<file path="src/rtl/unified_mem_arbiter.sv">
// Round-robin arbiter sharing one fixed-latency single-port memory between the
// instruction-fetch (I) and data (D) ports; one outstanding access at a time.
module unified_mem_arbiter #(
    parameter int MEM_LAT = 2,
    parameter int AW      = 32,
    parameter int DW      = 32
) (
    input  logic          clk,
    input  logic          rst,
    input  logic          i_req,
    input  logic [AW-1:0] i_addr,
    input  logic          i_flush,
    output logic          i_gnt,
    output logic          i_rvalid,
    output logic [DW-1:0] i_rdata,
    input  logic          d_req,
    input  logic          d_we,
    input  logic [AW-1:0] d_addr,
    input  logic [DW-1:0] d_wdata,
    output logic          d_gnt,
    output logic          d_rvalid,
    output logic [DW-1:0] d_rdata,
    output logic          m_en,
    output logic          m_we,
    output logic [AW-1:0] m_addr,
    output logic [DW-1:0] m_wdata,
    input  logic [DW-1:0] m_rdata,
    output logic          busy
);

    localparam int CW = $clog2(MEM_LAT + 1);

    typedef enum logic {IDLE, BUSY} state_e;
    typedef enum logic {REQ_I, REQ_D} req_e;

    state_e        state_q, state_d;
    req_e          owner_q, owner_d;
    req_e          last_q, last_d;
    logic [CW-1:0] cnt_q, cnt_d;
    logic          kill_q, kill_d;
    logic          we_q, we_d;
    logic          win_d;

    assign busy = (state_q == BUSY);

    always_comb begin
        state_d  = state_q;
        owner_d  = owner_q;
        last_d   = last_q;
        cnt_d    = cnt_q;
        kill_d   = kill_q;
        we_d     = we_q;
        win_d    = 1'b0;
        i_gnt    = 1'b0;
        d_gnt    = 1'b0;
        i_rvalid = 1'b0;
        i_rdata  = '0;
        d_rvalid = 1'b0;
        d_rdata  = '0;
        m_en     = 1'b0;
        m_we     = 1'b0;
        m_addr   = '0;
        m_wdata  = '0;
        case (state_q)
            IDLE: begin
                // Grants are withheld while rst is high: the edge would discard them.
                if (!rst && (i_req || d_req)) begin
                    win_d   = d_req && (!i_req || last_q == REQ_I);
                    m_en    = 1'b1;
                    if (win_d) begin
                        d_gnt   = 1'b1;
                        m_we    = d_we;
                        m_addr  = d_addr;
                        m_wdata = d_wdata;
                    end else begin
                        i_gnt   = 1'b1;
                        m_addr  = i_addr;
                    end
                    owner_d = win_d ? REQ_D : REQ_I;
                    last_d  = win_d ? REQ_D : REQ_I;
                    cnt_d   = CW'(MEM_LAT);
                    kill_d  = 1'b0;
                    we_d    = win_d && d_we;
                    state_d = BUSY;
                end
            end
            BUSY: begin
                cnt_d = cnt_q - 1'b1;
                if (owner_q == REQ_I && i_flush) begin
                    kill_d = 1'b1;
                end
                if (cnt_q == CW'(1)) begin
                    state_d = IDLE;
                    // A flush in the response cycle itself must also suppress it.
                    if (!rst) begin
                        if (owner_q == REQ_I) begin
                            if (!(kill_q || i_flush)) begin
                                i_rvalid = 1'b1;
                                i_rdata  = m_rdata;
                            end
                        end else begin
                            d_rvalid = 1'b1;
                            d_rdata  = we_q ? '0 : m_rdata;
                        end
                    end
                end
            end
            default: state_d = IDLE;
        endcase
    end

    always_ff @(posedge clk) begin
        if (rst) begin
            state_q <= IDLE;
            owner_q <= REQ_I;
            last_q  <= REQ_I;
            cnt_q   <= '0;
            kill_q  <= 1'b0;
            we_q    <= 1'b0;
        end else begin
            state_q <= state_d;
            owner_q <= owner_d;
            last_q  <= last_d;
            cnt_q   <= cnt_d;
            kill_q  <= kill_d;
            we_q    <= we_d;
        end
    end

endmodule

</file>
<file path="config.mk">
export PLATFORM = ihp-sg13g2
export DESIGN_NAME = unified_mem_arbiter
export DESIGN_NICKNAME = d
export VERILOG_FILES = /design/src/rtl/unified_mem_arbiter.sv
export SDC_FILE = /design/constraint.sdc
export NUM_CORES = 1
export LEC_CHECK = 0
export BUFFER_PORTS_ARGS = -buffer_cell sg13g2_buf_2
export CAP_MARGIN = 20
export CORE_AREA = 18 18 111 114
export DETAILED_ROUTE_END_ITERATION = 8
export DIE_AREA = 0 0 129 132
export PLACE_DENSITY = 0.81
export SLEW_MARGIN = 10
export SYNTH_ARGS = -nofsm -noshare
export SYNTH_HDL_FRONTEND = slang
export SYNTH_SLANG_ARGS = --single-unit
</file>
<file path="constraint.sdc">
create_clock -name clk -period 1.35 [get_ports clk]
set_input_delay 0.2025 -clock clk [delete_from_list [all_inputs] [get_ports clk]]
set_output_delay 0.2025 -clock clk [all_outputs]
set_load 0.01 [all_outputs]
</file>
==> results of run 1 <==
worst max-delay path by stage:
stage	start	to	slack, ps
2_1_floorplan	busy	i_rdata[22]	210
3_3_place_gp	rst	m_wdata[2]	120
3_5_place_dp	rst	m_wdata[11]	50
4_1_cts	cnt_q[1]	d_rdata[4]	5
5_1_grt	last_q	i_rdata[3]	-10
6_report	busy	d_rdata[20]	80
power by group through the flow:
stage | combinational (uW) | clock (uW) | sequential [uW]
3_3_place_gp | 436 | 0 | 270
6_report | 456 | 123 | 269
2_1_floorplan | 182 | 0 | 271
3_5_place_dp | 447 | 0 | 271
4_1_cts | 450 | 124 | 269
5_1_grt | 496 | 135 | 270
synthesized netlist by cell type:
library cell  count  share of area [%]
nor2b_1           3                1.0
buf_8             3                2.6
o21ai_1           1               0.34
xnor2_1           2                1.1
tiehi             1               0.27
and4_1            1               0.54
buf_1            17                4.6
or2_1             3                1.0
a21o_1           35                 16
nor3_1           34                 11
nor4_2            2                1.6
and3_1            1               0.47
a21oi_1           3                1.0
nand2_1          36                9.7
and2_1           96                 32
dfrbpq_1          6                 11
buf_4             1               0.54
nand2b_2          2                1.1
buf_2             5                1.7
inv_1             4               0.81
nor2_1            3               0.81
per-layer routing:
| metal | GRT usage [%] | share of wire [%] | vias to the layer above |
|---|---|---|---|
| Metal3 | 17.6 | 50 | 38 |
| Metal2 | 23.6 | 49 | 1198 |
| Metal4 | 0 | 1.1 | 0 |
| Metal5 | 0 | 0 | - |
| Metal1 | - | - | 1429 |
through the flow:
step	std cells	total power (uW)	area (um2)	util, %
floorplan	264	453	2740	-
global placement	551	706	5300	60.5
detailed placement	551	718	5300	60.5
CTS	554	842	5350	61.1
global route	558	901	5430	62.0
finish	558	849	5430	62.0
logic make-up (layout without fill, tap and decap cells):
| group | count (synthesis) | after routing | share of synthesized area [%] |
|---|---|---|---|
| AO/OA/AOI/OAI | 39 | 39 | 17.8 |
| XOR/XNOR | 2 | 2 | 1.07 |
| AND/OR/NAND/NOR | 181 | 181 | 59.8 |
| buffers and inverters | 30 | 324 | 10.2 |
| flip-flops | 6 | 6 | 10.9 |
| other | 1 | 6 | 0.268 |
area by class of cell:
class / instances / area, um2
Multi-Input combinational cell: 222 / 2130
Clock buffer: 3 / 43.5
Sequential cell: 6 / 296
Fill cell: 511 / 3320
Tie cell: 6 / 43.5
Timing Repair Buffer: 317 / 2890
Inverter: 4 / 21.8
registers in the layout, summed over array words and instances (netlist names):
| signal | cells |
|---|---|
| busy | 1 |
| cnt_q | 2 |
| kill_q | 1 |
| last_q | 1 |
| we_q | 1 |
what timing repair did:
item | in CTS | in global routing
gates resized for setup | 3 | 15
gates cloned | 0 | 0
hold buffers | 0 | 0
pin swaps | 0 | 3
setup buffers | 0 | 4
setup endpoints to repair | 16 | 88
layout by cell type (no fill, tap or decap), types with 2 or more instances in the layout:
cell	instances
a21o_1	35
a21oi_1	3
and2_1	96
buf_1	29
buf_2	280
buf_4	8
buf_8	3
dfrbpq_1	5
inv_1	4
nand2_1	36
nand2b_2	2
nor2_1	2
nor2b_1	3
nor3_1	34
nor4_2	2
or2_1	2
tiehi	6
xnor2_1	2
worst max-delay path, cell delays in order, from the launching register on:
cell and delay, ps:
dfrbpq_1 220, nand2b_2 100, nor4_2 150, buf_2 130, buf_2 110, and2_1 120
buf_2 90
==> impl_metrics.csv, run 1 <==
group,metric,value,unit
drt,metal4_length,160,um
worst_hold_path,worst_hold_path.endpoint,"busy",
sta,tightestPinTransition,143,ps
critical_path,r2r_end,"cnt_q[1]",
die,dieHeight,132,um
cells_and_area,design.final.nets,694,
critical_path,worst_setup_path_start_kind,"flip-flop",
die,start_util,30.9,%
cts,numCtsBuffers,3,
worst_hold_path,worst_hold_path.num_cells,2,
placed_design,dpl.hpwl,12800,um
drt,detail_route.wl_per_cell,25.3,um
sta,max_clock_freq,0.786,GHz
die,chipWidth,129,um
drt,finalWirelength,14100,um
placed_design,dp_slack,50.2,ps
die,coreArea,0.00875,mm2
die,die_area,0.0170,mm2
synthesis,ys_seq_elements,6,
run,max-cap-violations,0,
sta,finalWorstPathRequiredPeriod,1270,ps
die,placement_rows,25,
synthesis,postSynthCellCount,259,
sta,setup_viol,0,
grt,maximum_number_of_pins_on_one_net_before_global_route_repair,9,
critical_path,timing.critical_path.required,1150,ps
power,sequential_share_of_power,31.7,%
power,power.share.combinational,53.7,%
sta,setup_total_negative_slack,0,ps
grt,first_global_vias,2734,
die,tap_cells,0,
power,netSwitchingPower,255,uW
power,intPower,593,uW
drt,firstDrtPassIters,4,
synthesis,post_synth_instance_area,0.00270,mm2
power,p_leak,0.250,uW
synthesis,postSynthAreaPerCell,10.4,um2
synthesis,yosysUniqueCellTypes,21,
cts,cts_max_path_buffers,2,
sta,final.period_utilization,94.3,%
sta,report.final.slew_viol_count,0,
drt,metal3_length,6990,um
critical_path,worstSetupPathType,"flip-flop to primary output",
cells_and_area,flow.area_growth_from_synthesis,101,%
power,ir_drop_worst_vdd,0.00117,V
placed_design,place.gp.congestion,0.627,
power,p_sw_share,30.1,%
critical_path,crit_path_max_fanout,6,
synthesis,yosys_warnings,1,
sta,timing.max_slew.rel_slack,94.3,%
critical_path,cp-end-kind,"primary output",
power,power_density,156,mW/mm2
cells_and_area,drive_gt1_share,53.6,%
power,share_clk_of_total_power,14.5,%
sta,worst_path_setup_slack_after_routing,77.1,ps
grt,gr-usage-all-layers,10.2,%
critical_path,ff2ff_setup_slack,530,ps
drt,iteration_0_drc_count_of_the_detailed_router,192,
grt,number_of_antenna_violations_at_the_first_check_in_global_routing,0,
sta,whs,212,ps
worst_hold_path,min-delay-start,"rst",
synthesis,seq_area_frac_synth,10.9,%
drt,ant_nets,0,
cts,clock_tree.root_cell,"buf_4",
status,run_status,"completed",
sta,grt_setup_unrepaired,"yes",
drt,dr_total_vias,2665,
sta,final_hold_viol_count,0,
die,io_pins,269,
cts,clock_tree_from_tritoncts,"built",
critical_path,cp.arrival,1070,ps
grt,grt_overflow_total,0,
cts,cts.sinks,6,
drt,via_density,4.78,
placed_design,place.port_buffers,268,
cells_and_area,insertedDiodeCount,0,
drt,routedLengthmetal2,6940,um
grt,grt_first_pass_wirelength,19500,um
sta,final.setup_skew,3.52,ps
sta,fanout_violations,0,
critical_path,worst-r2r-cell-count,4,
drt,drcViolationCount,0,
critical_path,timing.rr.start,"busy",
cts,clk_latency,160,ps
cts,path_clk_slew,30,ps
worst_hold_path,kind_of_path_behind_the_tightest_hold_check,"primary input to flip-flop",
cts,cts_max_level,1,
No activity file was read; power rests on OpenSTA's default activity.
==> run 2: changes to the inputs <==
CORE_AREA = 18 18 107 119   (was 18 18 111 114)
DIE_AREA = 0 0 125 137   (was 0 0 129 132)
==> impl_metrics.csv, run 2 (same netlist as run 1, synthesis figures left out) <==
group,metric,value,unit
status,run_status,"completed",
drt,dr_total_vias,2735,
grt,maximum_number_of_pins_on_one_net_before_global_route_repair,9,
drt,ant_nets,0,
cells_and_area,largest_register_ffs,2,
critical_path,count_of_buffer_and_inverter_cells_on_the_critical_path,3,
critical_path,cp-end-kind,"primary output",
cts,numCtsBuffers,3,
critical_path,timing.critical_path.slowest_cell_delay,190,ps
sta,fanout_violations,0,
cts,cts_max_level,1,
cells_and_area,layout_commonest_cell,"buf_2",
drt,iteration_0_drc_count_of_the_detailed_router,213,
cts,cts.sinks,6,
die,dieHeight,137,um
sta,setup_total_negative_slack,0,ps
worst_hold_path,min-delay-start,"rst",
cells_and_area,design.final.nets,703,
placed_design,place.port_buffers,268,
sta,finalWorstPathRequiredPeriod,1310,ps
drt,firstDrtPassIters,4,
grt,grt_first_pass_wirelength,19900,um
die,chipWidth,125,um
drt,detail_route.wl_per_cell,25.5,um
grt,gr-usage-all-layers,10.4,%
cells_and_area,nFillCells,511,
placed_design,dpl.hpwl,12700,um
sta,final_hold_viol_count,0,
drt,drcViolationCount,0,
drt,via_density,4.82,
cells_and_area,drive_gt1_share,52.9,%
grt,grt_overflow_total,0,
critical_path,cp.arrival,1110,ps
critical_path,timing.rr.start,"busy",
critical_path,ff2ff_setup_slack,550,ps
power,sequential_share_of_power,31.8,%
grt,number_of_antenna_violations_at_the_first_check_in_global_routing,0,
critical_path,worst-r2r-cell-count,5,
worst_hold_path,worst_hold_path.num_cells,2,
die,die_area,0.0171,mm2
run,max-cap-violations,0,
critical_path,worst_setup_path_start_kind,"flip-flop",
cells_and_area,largest-register,"cnt_q",
cts,cts_hold_buf,0,
power,fin_total_pwr,854,uW
cells_and_area,layout.cells.most_common_list,"buf_2, and2_1, buf_1",
power,p_sw_share,30.0,%
sta,whs,205,ps
power,netSwitchingPower,256,uW
critical_path,crit_path_max_fanout,7,
grt,first_global_vias,2670,
power,intPower,597,uW
sta,report.final.slew_viol_count,0,
sta,tightestPinTransition,173,ps
die,io_pins,269,
cells_and_area,final_util,64.0,%
power,p_leak,0.240,uW
sta,final.setup_skew,3.80,ps
cts,clk_latency,160,ps
power,power.share.combinational,53.8,%
cells_and_area,flow.area_growth_from_synthesis,105,%
cells_and_area,insertedDiodeCount,0,
critical_path,critPathTopFamily,"simple AND/OR/NAND/NOR gates",
critical_path,cp_slowest_cell,"dfrbpq_2",
sta,max_clock_freq,0.761,GHz
worst_hold_path,worst_hold_path.endpoint,"busy",
critical_path,r2r_end,"last_q",
critical_path,worstPathCellList,"nand2b_2, nor4_2, buf_2, buf_1, and2_1, buf_2",
power,share_clk_of_total_power,14.4,%
power,ir_drop_worst_vdd,0.000969,V
die,tap_cells,0,
critical_path,timing.critical_path.required,1150,ps
critical_path,crit_top_cell,"buf_2",
sta,final.period_utilization,97.4,%
power,power_density,154,mW/mm2
sta,setup_viol,0,
die,coreArea,0.00868,mm2
cells_and_area,final_area,0.00555,mm2
sta,grt_setup_unrepaired,"yes",
placed_design,placed_area,0.00528,mm2
cts,clock_tree_from_tritoncts,"built",
sta,timing.max_slew.rel_slack,93.1,%
cts,clock_tree.root_cell,"buf_4",
worst_hold_path,kind_of_path_behind_the_tightest_hold_check,"primary input to flip-flop",
die,start_util,31.1,%
die,placement_rows,26,
cts,cts_max_path_buffers,2,
cts,path_clk_slew,30,ps
drt,finalWirelength,14400,um
placed_design,place.gp.congestion,0.634,
critical_path,worstSetupPathType,"flip-flop to primary output",
## run 2: cell count changes in the layout (fill, tap and decap cells not counted)
cell,previous run,this run
dfrbpq_1,5,3
nor2_1,2,3
or2_2,1,0
nor2_2,1,0
dfrbpq_2,1,3
or2_1,2,3
buf_8,3,7
buf_2,280,277
buf_1,29,37
## run 2: what timing repair did
action | CTS | global route
pin swaps | 2 | 4
endpoints found under the setup margin | 44 | 89
setup buffers | 6 | 8
gates resized for setup | 5 | 20
endpoints found under the hold margin | 0 | 0
## run 2: cell type report
cell class	count	area, um2	share of cell area [%]
repair buffers	326	3020	54.4
clock buffers	3	43.5	0.784
multi-input cells	222	2130	38.3
inverters	4	21.8	0.392
flip-flops and latches	6	299	5.39
tie cells	6	43.5	0.784
## run 2: power by group through the flow
| stage | sequential [uW] | combinational (uW) | clock (uW) |
|---|---|---|---|
| global route | 273 | 499 | 133 |
| detailed placement | 270 | 443 | 0 |
| CTS | 268 | 450 | 125 |
| floorplan | 271 | 182 | 0 |
| global placement | 270 | 430 | 0 |
| finish | 271 | 459 | 123 |
## run 2: through the flow
stage / instances / worst slack (ps)
after floorplan: 264 / 210
after global placement: 549 / 86.2
after detailed placement: 550 / 6.42
after CTS: 559 / 17.8
after global routing: 567 / -65.6
final: 567 / 35.2
## run 2: worst max-delay path by stage
stage / start / end / slack [ps] / cells after the start
global route: cnt_q[1] / d_rdata[11] / -70 / 6
floorplan: busy / i_rdata[22] / 210 / 4
detailed placement: rst / m_wdata[8] / 6 / 8
finish: cnt_q[1] / d_rdata[11] / 40 / 6
CTS: cnt_q[1] / d_rdata[14] / 20 / 6
global placement: rst / m_wdata[4] / 90 / 7
## run 2: layer usage
| layer | track usage [%] | vias to the layer above | routed length (um) |
|---|---|---|---|
| Metal1 | - | 1447 | - |
| Metal2 | 24.7 | 1244 | 7230 |
| Metal3 | 17.8 | 44 | 6970 |
| Metal4 | 0 | 0 | 242 |
| Metal5 | 0 | - | 0 |
## run 2: worst register-to-register path, stage delays in order (launching register included)
cell	delay, ps
dfrbpq_2	200
nor2_1	80
and3_2	180
buf_8	80
buf_8	80
a21o_1	60
==> run 3: changes to the inputs <==
CAP_MARGIN = default   (was 20)
CORE_AREA = 30 30 119 131   (was 18 18 107 119)
CTS_CLUSTER_SIZE = 5   (was default)
DIE_AREA = 0 0 149 161   (was 0 0 125 137)
==> impl_metrics.csv, run 3 (same netlist as run 1, synthesis figures left out) <==
group,metric,value,unit
cts,clk_latency,160,ps
power,intPower,593,uW
critical_path,worstSetupPathType,"flip-flop to primary output",
cts,cts.sinks,6,
power,power.share.combinational,53.9,%
worst_hold_path,worst_hold_path.endpoint,"busy",
worst_hold_path,worst_hold_path.num_cells,2,
sta,finalWorstPathRequiredPeriod,1310,ps
die,start_util,31.1,%
grt,maximum_number_of_pins_on_one_net_before_global_route_repair,9,
drt,finalWirelength,17400,um
sta,timing.max_slew.rel_slack,93.8,%
drt,iteration_0_drc_count_of_the_detailed_router,153,
placed_design,place.port_buffers,268,
worst_hold_path,min-delay-start,"rst",
cells_and_area,nFillCells,500,
cts,numCtsBuffers,3,
drt,firstDrtPassIters,4,
cells_and_area,largest_register_ffs,2,
sta,whs,203,ps
cells_and_area,insertedDiodeCount,0,
sta,final_hold_viol_count,0,
grt,first_global_vias,2750,
cts,cts_max_path_buffers,2,
power,ir_drop_worst_vdd,0.00341,V
sta,final.setup_skew,1.52,ps
critical_path,count_of_buffer_and_inverter_cells_on_the_critical_path,4,
die,tap_cells,0,
run,max-cap-violations,0,
sta,fanout_violations,0,
critical_path,worstPathCellList,"or2_1, nor4_2, buf_2, buf_2, buf_8, and2_1, buf_2",
critical_path,timing.rr.start,"last_q",
cts,clock_tree.root_cell,"buf_4",
drt,ant_nets,0,
critical_path,ff2ff_setup_slack,510,ps
cells_and_area,largest-register,"cnt_q",
sta,max_clock_freq,0.766,GHz
critical_path,cp.arrival,1100,ps
cts,cts_max_level,1,
critical_path,worst-r2r-cell-count,6,
power,p_leak,0.244,uW
die,io_pins,269,
worst_hold_path,kind_of_path_behind_the_tightest_hold_check,"primary input to flip-flop",
cells_and_area,final_area,0.00548,mm2
cells_and_area,seq_area,298,um2
cells_and_area,drive_gt1_share,53.9,%
placed_design,placed_area,0.00533,mm2
critical_path,cp_slowest_cell,"dfrbpq_2",
grt,grt_overflow_total,0,
critical_path,timing.critical_path.required,1150,ps
cts,clock_tree_from_tritoncts,"built",
grt,number_of_antenna_violations_at_the_first_check_in_global_routing,0,
cts,path_clk_slew,30,ps
critical_path,crit_path_max_fanout,8,
critical_path,critPathTopFamily,"buffers and inverters",
grt,grt_first_pass_wirelength,22700,um
die,coreArea,0.00868,mm2
grt,gr-usage-all-layers,9.04,%
power,p_sw_share,30.9,%
cells_and_area,design.final.nets,698,
critical_path,timing.critical_path.slowest_cell_delay,200,ps
cells_and_area,layout_commonest_cell,"buf_2",
sta,report.final.slew_viol_count,0,
die,die_area,0.0240,mm2
drt,drcViolationCount,0,
power,netSwitchingPower,266,uW
critical_path,timing.critical_path.depth,7,
power,share_clk_of_total_power,14.7,%
status,run_status,"completed",
drt,dr_total_vias,2703,
placed_design,dpl.hpwl,16000,um
placed_design,cells_after_dpl,553,
die,dieHeight,161,um
sta,tightestPinTransition,156,ps
critical_path,cp-end-kind,"primary output",
die,placement_rows,26,
cells_and_area,flow.area_growth_from_synthesis,103,%
sta,setup_viol,0,
placed_design,place.gp.congestion,0.633,
cells_and_area,multi_input_area,0.00213,mm2
critical_path,crit_top_cell,"buf_2",
cells_and_area,final_cell_count_no_fill,562,
critical_path,r2r_end,"last_q",
power,sequential_share_of_power,31.5,%
cells_and_area,layout.cells.most_common_list,"buf_2, and2_1, nand2_1",
power,power_density,157,mW/mm2
drt,detail_route.wl_per_cell,31.0,um
drt,via_density,4.81,
critical_path,worst_setup_path_start_kind,"flip-flop",
die,chipWidth,149,um
sta,grt_setup_unrepaired,"yes",
cts,cts_hold_buf,0,
sta,final.period_utilization,96.7,%
run 3: metal layers:
layer	share of wire, %	track usage (%)	routed length (um)
Metal5	0	0	0
Metal4	1.1	0	199
Metal3	52	16.7	9130
Metal2	46	19.6	8080
run 3: how the worst max path moves through the flow:
stage / startpoint / end
after floorplan: busy / i_rdata[22]
after global placement: rst / i_rdata[8]
after detailed placement: rst / i_rdata[21]
after CTS: busy / i_rdata[8]
after global routing: last_q / d_rdata[25]
final: last_q / i_rdata[8]
run 3: per-stage QoR:
step	total power, uW	util, %	setup TNS [ps]	setup WS [ps]
after detailed placement	724	61.4	-1170	-119
after global routing	910	63.1	-35.4	-14.6
after global placement	712	61.2	0	25.9
after floorplan	453	-	0	210
final	859	63.1	0	44.7
after CTS	854	62.4	0	12.5
run 3: timing repair:
action / CTS / global route
cloned: 0 / 0
pin swaps: 2 / 3
resized for setup: 2 / 15
setup endpoints to repair: 60 / 81
setup buffers: 4 / 4
run 3: power by group through the flow:
stage | Clock [uW] | Combinational (uW) | Sequential (uW)
3_3_place_gp | 0 | 442 | 270
4_1_cts | 129 | 455 | 270
6_report | 126 | 463 | 270
3_5_place_dp | 0 | 453 | 271
5_1_grt | 138 | 501 | 272
2_1_floorplan | 0 | 182 | 271
run 3: final cells by class:
cell class              count  share of cell area (%)
clock buffers               3                   0.794
inverters                   4                   0.397
multi-input cells         222                    38.9
flip-flops and latches      6                    5.43
tie cells                   6                   0.794
repair buffers            321                    53.7
